**src/rtl/key_pkg.sv**
```systemverilog
// Shared scan codes, FSM encoding and key lookup for the PS/2 command path.
package key_pkg;

  localparam logic [7:0] KC_EXT   = 8'hE0;
  localparam logic [7:0] KC_BRK   = 8'hF0;
  localparam logic [7:0] KC_UP    = 8'h75;
  localparam logic [7:0] KC_DOWN  = 8'h72;
  localparam logic [7:0] KC_RIGHT = 8'h74;
  localparam logic [7:0] KC_LEFT  = 8'h6B;
  localparam logic [7:0] KC_ENTER = 8'h5A;
  localparam logic [7:0] KC_SPACE = 8'h29;
  localparam logic [7:0] KC_ESC   = 8'h76;

  localparam int NUM_KEYS = 7;
  localparam int KI_UP    = 0;
  localparam int KI_DOWN  = 1;
  localparam int KI_RIGHT = 2;
  localparam int KI_LEFT  = 3;
  localparam int KI_ENTER = 4;
  localparam int KI_SPACE = 5;
  localparam int KI_ESC   = 6;

  typedef enum logic [1:0] {
    ST_IDLE    = 2'd0,
    ST_EXT     = 2'd1,
    ST_BRK     = 2'd2,
    ST_EXT_BRK = 2'd3
  } key_st_e;

  // Decoded byte leaving the prefix parser
  typedef struct packed {
    logic       make;
    logic       brk;
    logic [7:0] code;
  } key_ev_t;

  // One-hot slot of a command code; zero for unlisted codes
  function automatic logic [NUM_KEYS-1:0] key_onehot(input logic [7:0] code);
    logic [NUM_KEYS-1:0] oh;
    oh = '0;
    case (code)
      KC_UP:    oh[KI_UP]    = 1'b1;
      KC_DOWN:  oh[KI_DOWN]  = 1'b1;
      KC_RIGHT: oh[KI_RIGHT] = 1'b1;
      KC_LEFT:  oh[KI_LEFT]  = 1'b1;
      KC_ENTER: oh[KI_ENTER] = 1'b1;
      KC_SPACE: oh[KI_SPACE] = 1'b1;
      KC_ESC:   oh[KI_ESC]   = 1'b1;
      default:  oh = '0;
    endcase
    return oh;
  endfunction

endpackage

```
**src/rtl/key_prefix_timer.sv**
```systemverilog
// Idle-cycle counter for prefix states; expire asserts on the TIMEOUT_CYC-th idle cycle.
module key_prefix_timer #(
  parameter int TIMEOUT_CYC = 50_000
) (
  input  logic clk,
  input  logic rst_n,
  input  logic en,
  input  logic restart,
  output logic expire
);

  localparam int CW = (TIMEOUT_CYC > 1) ? $clog2(TIMEOUT_CYC) : 1;
  localparam logic [CW-1:0] LAST = CW'(TIMEOUT_CYC - 1);

  logic [CW-1:0] cnt;

  assign expire = en & (cnt == LAST);

  always_ff @(posedge clk) begin
    if (!rst_n || restart || !en) cnt <= '0;
    else if (!expire)             cnt <= cnt + 1'b1;
  end

endmodule

```
**src/rtl/key_command_ctrl.sv**
```systemverilog
// PS/2 scan-code parser turning E0/F0-prefixed byte streams into registered temperature commands.
module key_command_ctrl
  import key_pkg::*;
#(
  parameter int TIMEOUT_CYC = 50_000
) (
  input  logic       clk,
  input  logic       rst_n,
  input  logic [7:0] key_code,
  input  logic       key_valid,
  output logic [1:0] t_corp,
  output logic [1:0] t_amb,
  output logic       conect,
  output logic       selector_temp,
  output logic       rst_cmd,
  output logic       seq_err
);

  key_st_e             state, state_nxt;
  key_ev_t             ev;
  logic                err_nxt;
  logic                expire;
  logic [NUM_KEYS-1:0] pressed, pressed_nxt, hit, fresh;

  key_prefix_timer #(.TIMEOUT_CYC(TIMEOUT_CYC)) u_timer (
    .clk     (clk),
    .rst_n   (rst_n),
    .en      (state != ST_IDLE),
    .restart (key_valid),
    .expire  (expire)
  );

  always_ff @(posedge clk) begin
    if (!rst_n) state <= ST_IDLE;
    else        state <= state_nxt;
  end

  // A byte arriving on the expiry cycle takes priority over the timeout
  always_comb begin
    state_nxt = state;
    err_nxt   = 1'b0;
    ev        = '0;
    ev.code   = key_code;
    if (key_valid) begin
      case (state)
        ST_IDLE: begin
          if (key_code == KC_EXT)      state_nxt = ST_EXT;
          else if (key_code == KC_BRK) state_nxt = ST_BRK;
          else                         ev.make   = 1'b1;
        end
        ST_EXT: begin
          if (key_code == KC_BRK)      state_nxt = ST_EXT_BRK;
          else if (key_code == KC_EXT) err_nxt   = 1'b1;
          else begin
            ev.make   = 1'b1;
            state_nxt = ST_IDLE;
          end
        end
        default: begin
          state_nxt = ST_IDLE;
          if (key_code == KC_EXT || key_code == KC_BRK) err_nxt = 1'b1;
          else                                          ev.brk  = 1'b1;
        end
      endcase
    end else if (expire) begin
      err_nxt   = 1'b1;
      state_nxt = ST_IDLE;
    end
  end

  // fresh marks keys whose make arrives while not already held (ignores typematic repeat)
  always_comb begin
    hit         = key_onehot(ev.code);
    pressed_nxt = pressed;
    fresh       = '0;
    if (ev.make) begin
      fresh       = hit & ~pressed;
      pressed_nxt = pressed | hit;
    end else if (ev.brk) begin
      pressed_nxt = pressed & ~hit;
    end
  end

  always_ff @(posedge clk) begin
    if (!rst_n) begin
      pressed       <= '0;
      t_corp        <= 2'b00;
      t_amb         <= 2'b00;
      conect        <= 1'b0;
      selector_temp <= 1'b0;
      rst_cmd       <= 1'b0;
      seq_err       <= 1'b0;
    end else begin
      pressed       <= pressed_nxt;
      t_corp        <= {pressed_nxt[KI_UP] & ~pressed_nxt[KI_DOWN],
                        pressed_nxt[KI_DOWN] & ~pressed_nxt[KI_UP]};
      t_amb         <= {pressed_nxt[KI_RIGHT] & ~pressed_nxt[KI_LEFT],
                        pressed_nxt[KI_LEFT] & ~pressed_nxt[KI_RIGHT]};
      conect        <= fresh[KI_ENTER];
      selector_temp <= selector_temp ^ fresh[KI_SPACE];
      rst_cmd       <= rst_cmd ^ fresh[KI_ESC];
      seq_err       <= err_nxt;
    end
  end

endmodule

```
**config.mk**
```make
export PLATFORM = asap7
export DESIGN_NAME = key_command_ctrl
export DESIGN_NICKNAME = d
export VERILOG_FILES = /design/src/rtl/key_pkg.sv /design/src/rtl/key_prefix_timer.sv /design/src/rtl/key_command_ctrl.sv
export SDC_FILE = /design/constraint.sdc
export NUM_CORES = 1
export LEC_CHECK = 0
export ABC_CLOCK_PERIOD_IN_PS = 480
export BUFFER_PORTS_ARGS = -buffer_cell BUFx2_ASAP7_75t_R
export CAP_MARGIN = 5
export CORE_AREA = 1.5 1.5 8.4 8.6
export CORNER = WC
export CTS_CLUSTER_DIAMETER = 25
export DETAILED_ROUTE_END_ITERATION = 12
export DIE_AREA = 0 0 9.9 10.1
export GPL_TIMING_DRIVEN = 0
export PLACE_DENSITY = 0.76
export SLEW_MARGIN = 20
export SYNTH_ARGS = -nofsm -noshare
export SYNTH_HDL_FRONTEND = slang
export SYNTH_SLANG_ARGS = --single-unit
export TNS_END_PERCENT = 20
```
**constraint.sdc**
```tcl
# times in ps, capacitances in fF
create_clock -name clk -period 480 [get_ports clk]
set_input_delay 96 -clock clk [delete_from_list [all_inputs] [get_ports clk]]
set_output_delay 96 -clock clk [all_outputs]
set_load 5 [all_outputs]
```
# Word-level counts from Yosys, hierarchy flattened
# Index checks and enable logic that the tools add are counted.
# Widths: inputs -> output; s select.
classes:
  n_addsub: 1
  n_eq_ne: 13
  mux: 31
  bitwise_logic: 16
  n_reduce_logical: 12
ops:
  columns: ["operator", "n"]
  rows:
  - ["$eq 8x7->1 const B", 6]
  - ["$mux 7", 3]
  - ["$mux 1", 18]
  - ["$add 16x1->16 const B", 1]
  - ["$eq 16x16->1 const B", 1]
  - ["$eq 8x8->1 const B", 2]
  - ["$and 7x7->7", 2]
  - ["$mux 2", 7]
  - ["$not 7->7", 2]
  - ["$eq 8x6->1 const B", 1]
  - ["$ne 4x4->1 const B", 2]
  - ["$or 7x7->7", 1]
  - ["$reduce_bool 2->1", 3]
  - ["$and 1x1->1", 5]
  - ["$not 1->1", 4]
  - ["$pmux 1 s2", 2]
  - ["$pmux 2 s2", 1]
  - ["$logic_or 1x1->1", 3]
  - ["$reduce_and 3->1", 1]
  - ["$eq 2x1->1 const B", 1]
  - ["$logic_not 1->1", 2]
  - ["$logic_not 2->1", 1]
  - ["$reduce_and 2->1", 1]
  - ["$reduce_or 2->1", 1]
  - ["$xor 1x1->1", 2]
totals:
  ff_bits: 33
  in_bits: 11

# Depth between registers and ports, before layout
depth:
  ltp_word: 9
  depth_mapped: 7
  depth_no_buf: 5

# Cells and area by module
# A second synthesis with hierarchy kept.
unflattened:
  cells_unflattened: 212
  hier_area_um2: 26.127
modules_own_cells:
  columns: ["mod", "instances", "cells_per_inst", "area_each_um2", "seq_area_each_um2"]
  rows:
  - ["key_command_ctrl", 1, 117, 14.157, 4.957]
  - ["key_prefix_timer", 1, 95, 11.970, 4.666]

# Least setup slack after synthesis
# No wires, ideal clock.
synth_path:
  kind: "reg2reg"
  from: "reg u_timer.cnt[1]"
  to: "reg u_timer.cnt[13]"
  setup_time_ps: 28.2
  arrival_time_ps: 394.2
  required_ps: 451.8
  slack_ps: 57.6
  stages_incl_launch_ff: 6
  n_path_buf: 0
  period_less_slack_ps: 422.4
  path_cell_list: "DFFHQNx1 > OR4x2 > OR4x2 > OR2x2 > XOR2x2 > AND2x2"
synth_via:
  elab_chain_len: 2
  elab_cells_between_ends: 3
  cone_classes: "add/sub (1); eq/ne (1); bitwise (1)"
synth_lines:
  columns: ["item", "line", "text"]
  rows:
  - ["from (decl)", "key_prefix_timer.sv:15", "logic [CW-1:0] cnt;"]
  - ["from (signal assigned)", "key_prefix_timer.sv:21", "else if (!expire) cnt <= cnt + 1'b1;"]
  - ["parallel branches: the longest is 2 deep, another holds $add 16x1->16", null, null]
# Several ways; the timed one is not identified.
# A chain may end at the register's enable or synchronous reset.

# Final worst setup path
layout_path:
  from: "reg u_timer.cnt[1]"
  to: "reg u_timer.cnt[15]"
# Same word-level chain as after synthesis.

==> impl_metrics.json <==
{
  "regArea_um2": 9.62,
  "clock_path_buffers": 2,
  "initial_core_util": 0.519,
  "port_buffers": 17,
  "worst_pin_slew_ps": 94.0,
  "clock_skew_ps": 7.57,
  "worst_r2r_path_depth": 5,
  "syn_nets": 198,
  "max_stage_delay_ps": 115,
  "fin_crit_sh": 0.926,
  "routedWlPerCell_um": 1.43,
  "die_w_um": 9.90,
  "critical_path.top_delay_family": "simple AND/OR/NAND/NOR gates",
  "path_class": "flop to flop",
  "ir_drop_mv": 0.856,
  "synthCells": 187,
  "postCtsHoldBufs": 0,
  "pwr-share-seq": 0.558,
  "powerDensity_nw_per_um2": 4150,
  "slew_violations": 0,
  "cts_made_buffers": 5,
  "dp_hpwl_um": 291,
  "combPwrFrac": 0.055,
  "drtPass1Iterations": 2,
  "instances_no_fill": 262,
  "synth.distinct_cells": 29,
  "holdCritPathClass": "input pin to flop",
  "setup_tns_ps": 0,
  "dpl_cell_area_um2": 26.7,
  "p_leak_nw": 354,
  "clk_pin_slew_ps": 44,
  "cp_cell_sequence": "OR4x2, OR4x2, OR4x1, XNOR2x1, AND2x4",
  "overflow": 0,
  "grt.busiest_layer": "M2",
  "drv_cap": 0,
  "crit_path_end_kind": "flop",
  "crit_end": "u_timer.cnt[15]",
  "finalCriticalPeriod_ps": 445,
  "grt_pass1_vias": 1504,
  "ys_ff_latch": 33,
  "grt_util_all_layers": 0.0487,
  "grtUsagem2": 0.103,
  "startpoint": "u_timer.cnt[1]",
  "yosys.area.top_type": "DFFHQNx1",
  "fmax_mhz": 2250,
  "power.total_uw": 114,
  "layout_common_cells": "DFFHQNx1 (33), BUFx2 (29), INVx1 (24)",
  "holdWs_ps": 58.6,
  "internal-power_uw": 89.4,
  "clock_sinks": 33,
  "viasPerCell": 6.20,
  "grt_setup_unrepaired": "false",
  "grt_pass1_wl_um": 633,
  "slew_headroom": 0.706,
  "drt-initial-drc-count": 8,
  "io_pins": 19,
  "grt_max_degree": 11,
  "die_h_um": 10.1,
  "cp_num_buf_inv": 0,
  "start_kind": "flop",
  "cp_common_cell": "OR4x2",
  "antenna_cells": 0,
  "dieArea_um2": 100,
  "clockPowerShare": 0.387,
  "required_ps": 537,
  "synth.top_cell.area_share": 0.400,
  "drt-total-wl_um": 375,
  "htree_levels": 2,
  "rr_startpoint": "u_timer.cnt[1]",
  "crit_fanout": 6,
  "drt.antenna.violating_nets": 0,
  "reg2reg_to": "u_timer.cnt[15]",
  "vias": 1624,
  "syn_area_um2": 24.0,
  "post_cts.repair.setup_buffers": 0,
  "crit_arrival_ps": 502,
  "synth_area_leaders": "DFFHQNx1 (40%), AND3x1 (6.6%), AND2x2 (4.4%), INVx1 (4.4%), NAND2x1 (4.4%)",
  "insertion_delay_ps": 76,
  "final_area_um2": 27.6,
  "syn_to_final_growth_pct": 14.7,
  "cts_tree": "done",
  "cts-root-buf": "BUFx2",
  "status": "completed",
  "cp_slowest_cell": "DFFHQNx1",
  "p_sw_uw": 24.6,
  "fp.coreArea_um2": 46.3,
  "num_rows": 25,
  "path_depth": 5,
  "syn_avg_cell_area_um2": 0.128,
  "nets": 222,
  "swShare": 0.215,
  "fill_cells": 262,
  "setup_violations": 0,
  "cts_resized": 0,
  "yosysSeqAreaShare": 0.400,
  "gr-usage-m3": 0.0948,
  "hold_viol_final": 0,
  "drt_drc_violations_left": 0,
  "r2r_setup_slack_ps": 35,
  "dp.cells": 254,
  "final_common_cell": "DFFHQNx1",
  "layout-drive-gt1-share": 0.321,
  "multi_input_area_um2": 12.8,
  "gp_congestion": 0.503,
  "yosysWarningCount": 1,
  "gr-usage-m4": 0.0181
}
[worst min path at each step]
stage                           from      to  slack, ps  depth (start not counted)
final                          rst_n  conect         59                          2
after global routing           rst_n  conect         56                          2
after CTS                      rst_n  conect         56                          2
after detailed placement  pressed[4]  conect         88                          1
after global placement    pressed[4]  conect         87                          1
after floorplan           pressed[4]  conect         85                          1
[synthesized netlist by cell type (all sizes together)]
| cell | instances |
|---|---|
| NOR2 | 9 |
| XNOR2 | 4 |
| INV | 24 |
| OAI21 | 5 |
| BUF | 7 |
| AND4 | 10 |
| XOR2 | 4 |
| AOI21 | 2 |
| NOR3 | 3 |
| NAND2 | 12 |
| AND3 | 20 |
| OR4 | 7 |
| OA221 | 1 |
| OR2 | 5 |
| OA21 | 4 |
| AOI211 | 1 |
| OR5 | 2 |
| AND5 | 5 |
| AND2 | 13 |
| NAND3 | 1 |
| AO21 | 5 |
| OR3 | 8 |
| DFFHQN | 33 |
| OA211 | 2 |
[per-layer routing]
metal,routed length (um),up-vias
M6,0,0
M3,172,59
M4,24,16
M2,162,862
M1,-,687
M5,16,0
M7,0,-
[logic make-up (layout without fill, tap and decap cells)]
family          count (synthesis)  count (layout)  share of synthesized area
simple gates                   95              95                      0.382
flops                          33              33                      0.400
xor+xnor                        8               8                     0.0540
buf+inv                        31              56                     0.0680
compound gates                 20              20                     0.0959
[power groups by stage]
stage	clock (mW)	sequential (mW)	combinational (mW)
global route	0.0468	0.0637	0.00663
global placement	0	0.0666	0.00627
finish	0.0442	0.0638	0.00632
detailed placement	0	0.0666	0.00626
CTS	0.0448	0.0638	0.00629
floorplan	0	0.0666	0.00374
[state kept, by name (all words and copies together) (netlist names)]
register       count
state              2
u_timer.cnt       16
pressed            7
seq_err            1
t_corp             2
rst_cmd            1
t_amb              2
conect             1
selector_temp      1
[worst reg2reg max path, stage delays in order (launching register included)]
cell      delay (ps)
DFFHQNx1         115
OR4x2             92
OR4x2             89
OR4x1             76
XNOR2x1           25
AND2x4            30
[stage by stage]
| stage | setup WS [ps] | utilization |
|---|---|---|
| floorplan | 57.6 | - |
| global placement | 42.1 | 0.577 |
| detailed placement | 42.6 | 0.577 |
| CTS | 36.4 | 0.596 |
| global route | 26.4 | 0.596 |
| finish | 35.5 | 0.596 |
[cell type report]
| class | instances | area share |
|---|---|---|
| Tap cell | 50 | 0.0529 |
| Clock buffer | 8 | 0.0307 |
| Inverter | 24 | 0.0381 |
| Sequential cell | 33 | 0.349 |
| Buffer | 7 | 0.0212 |
| Multi-Input combinational cell | 123 | 0.463 |
| Timing Repair Buffer | 17 | 0.0449 |
Power figures use the tool's default switching activity.
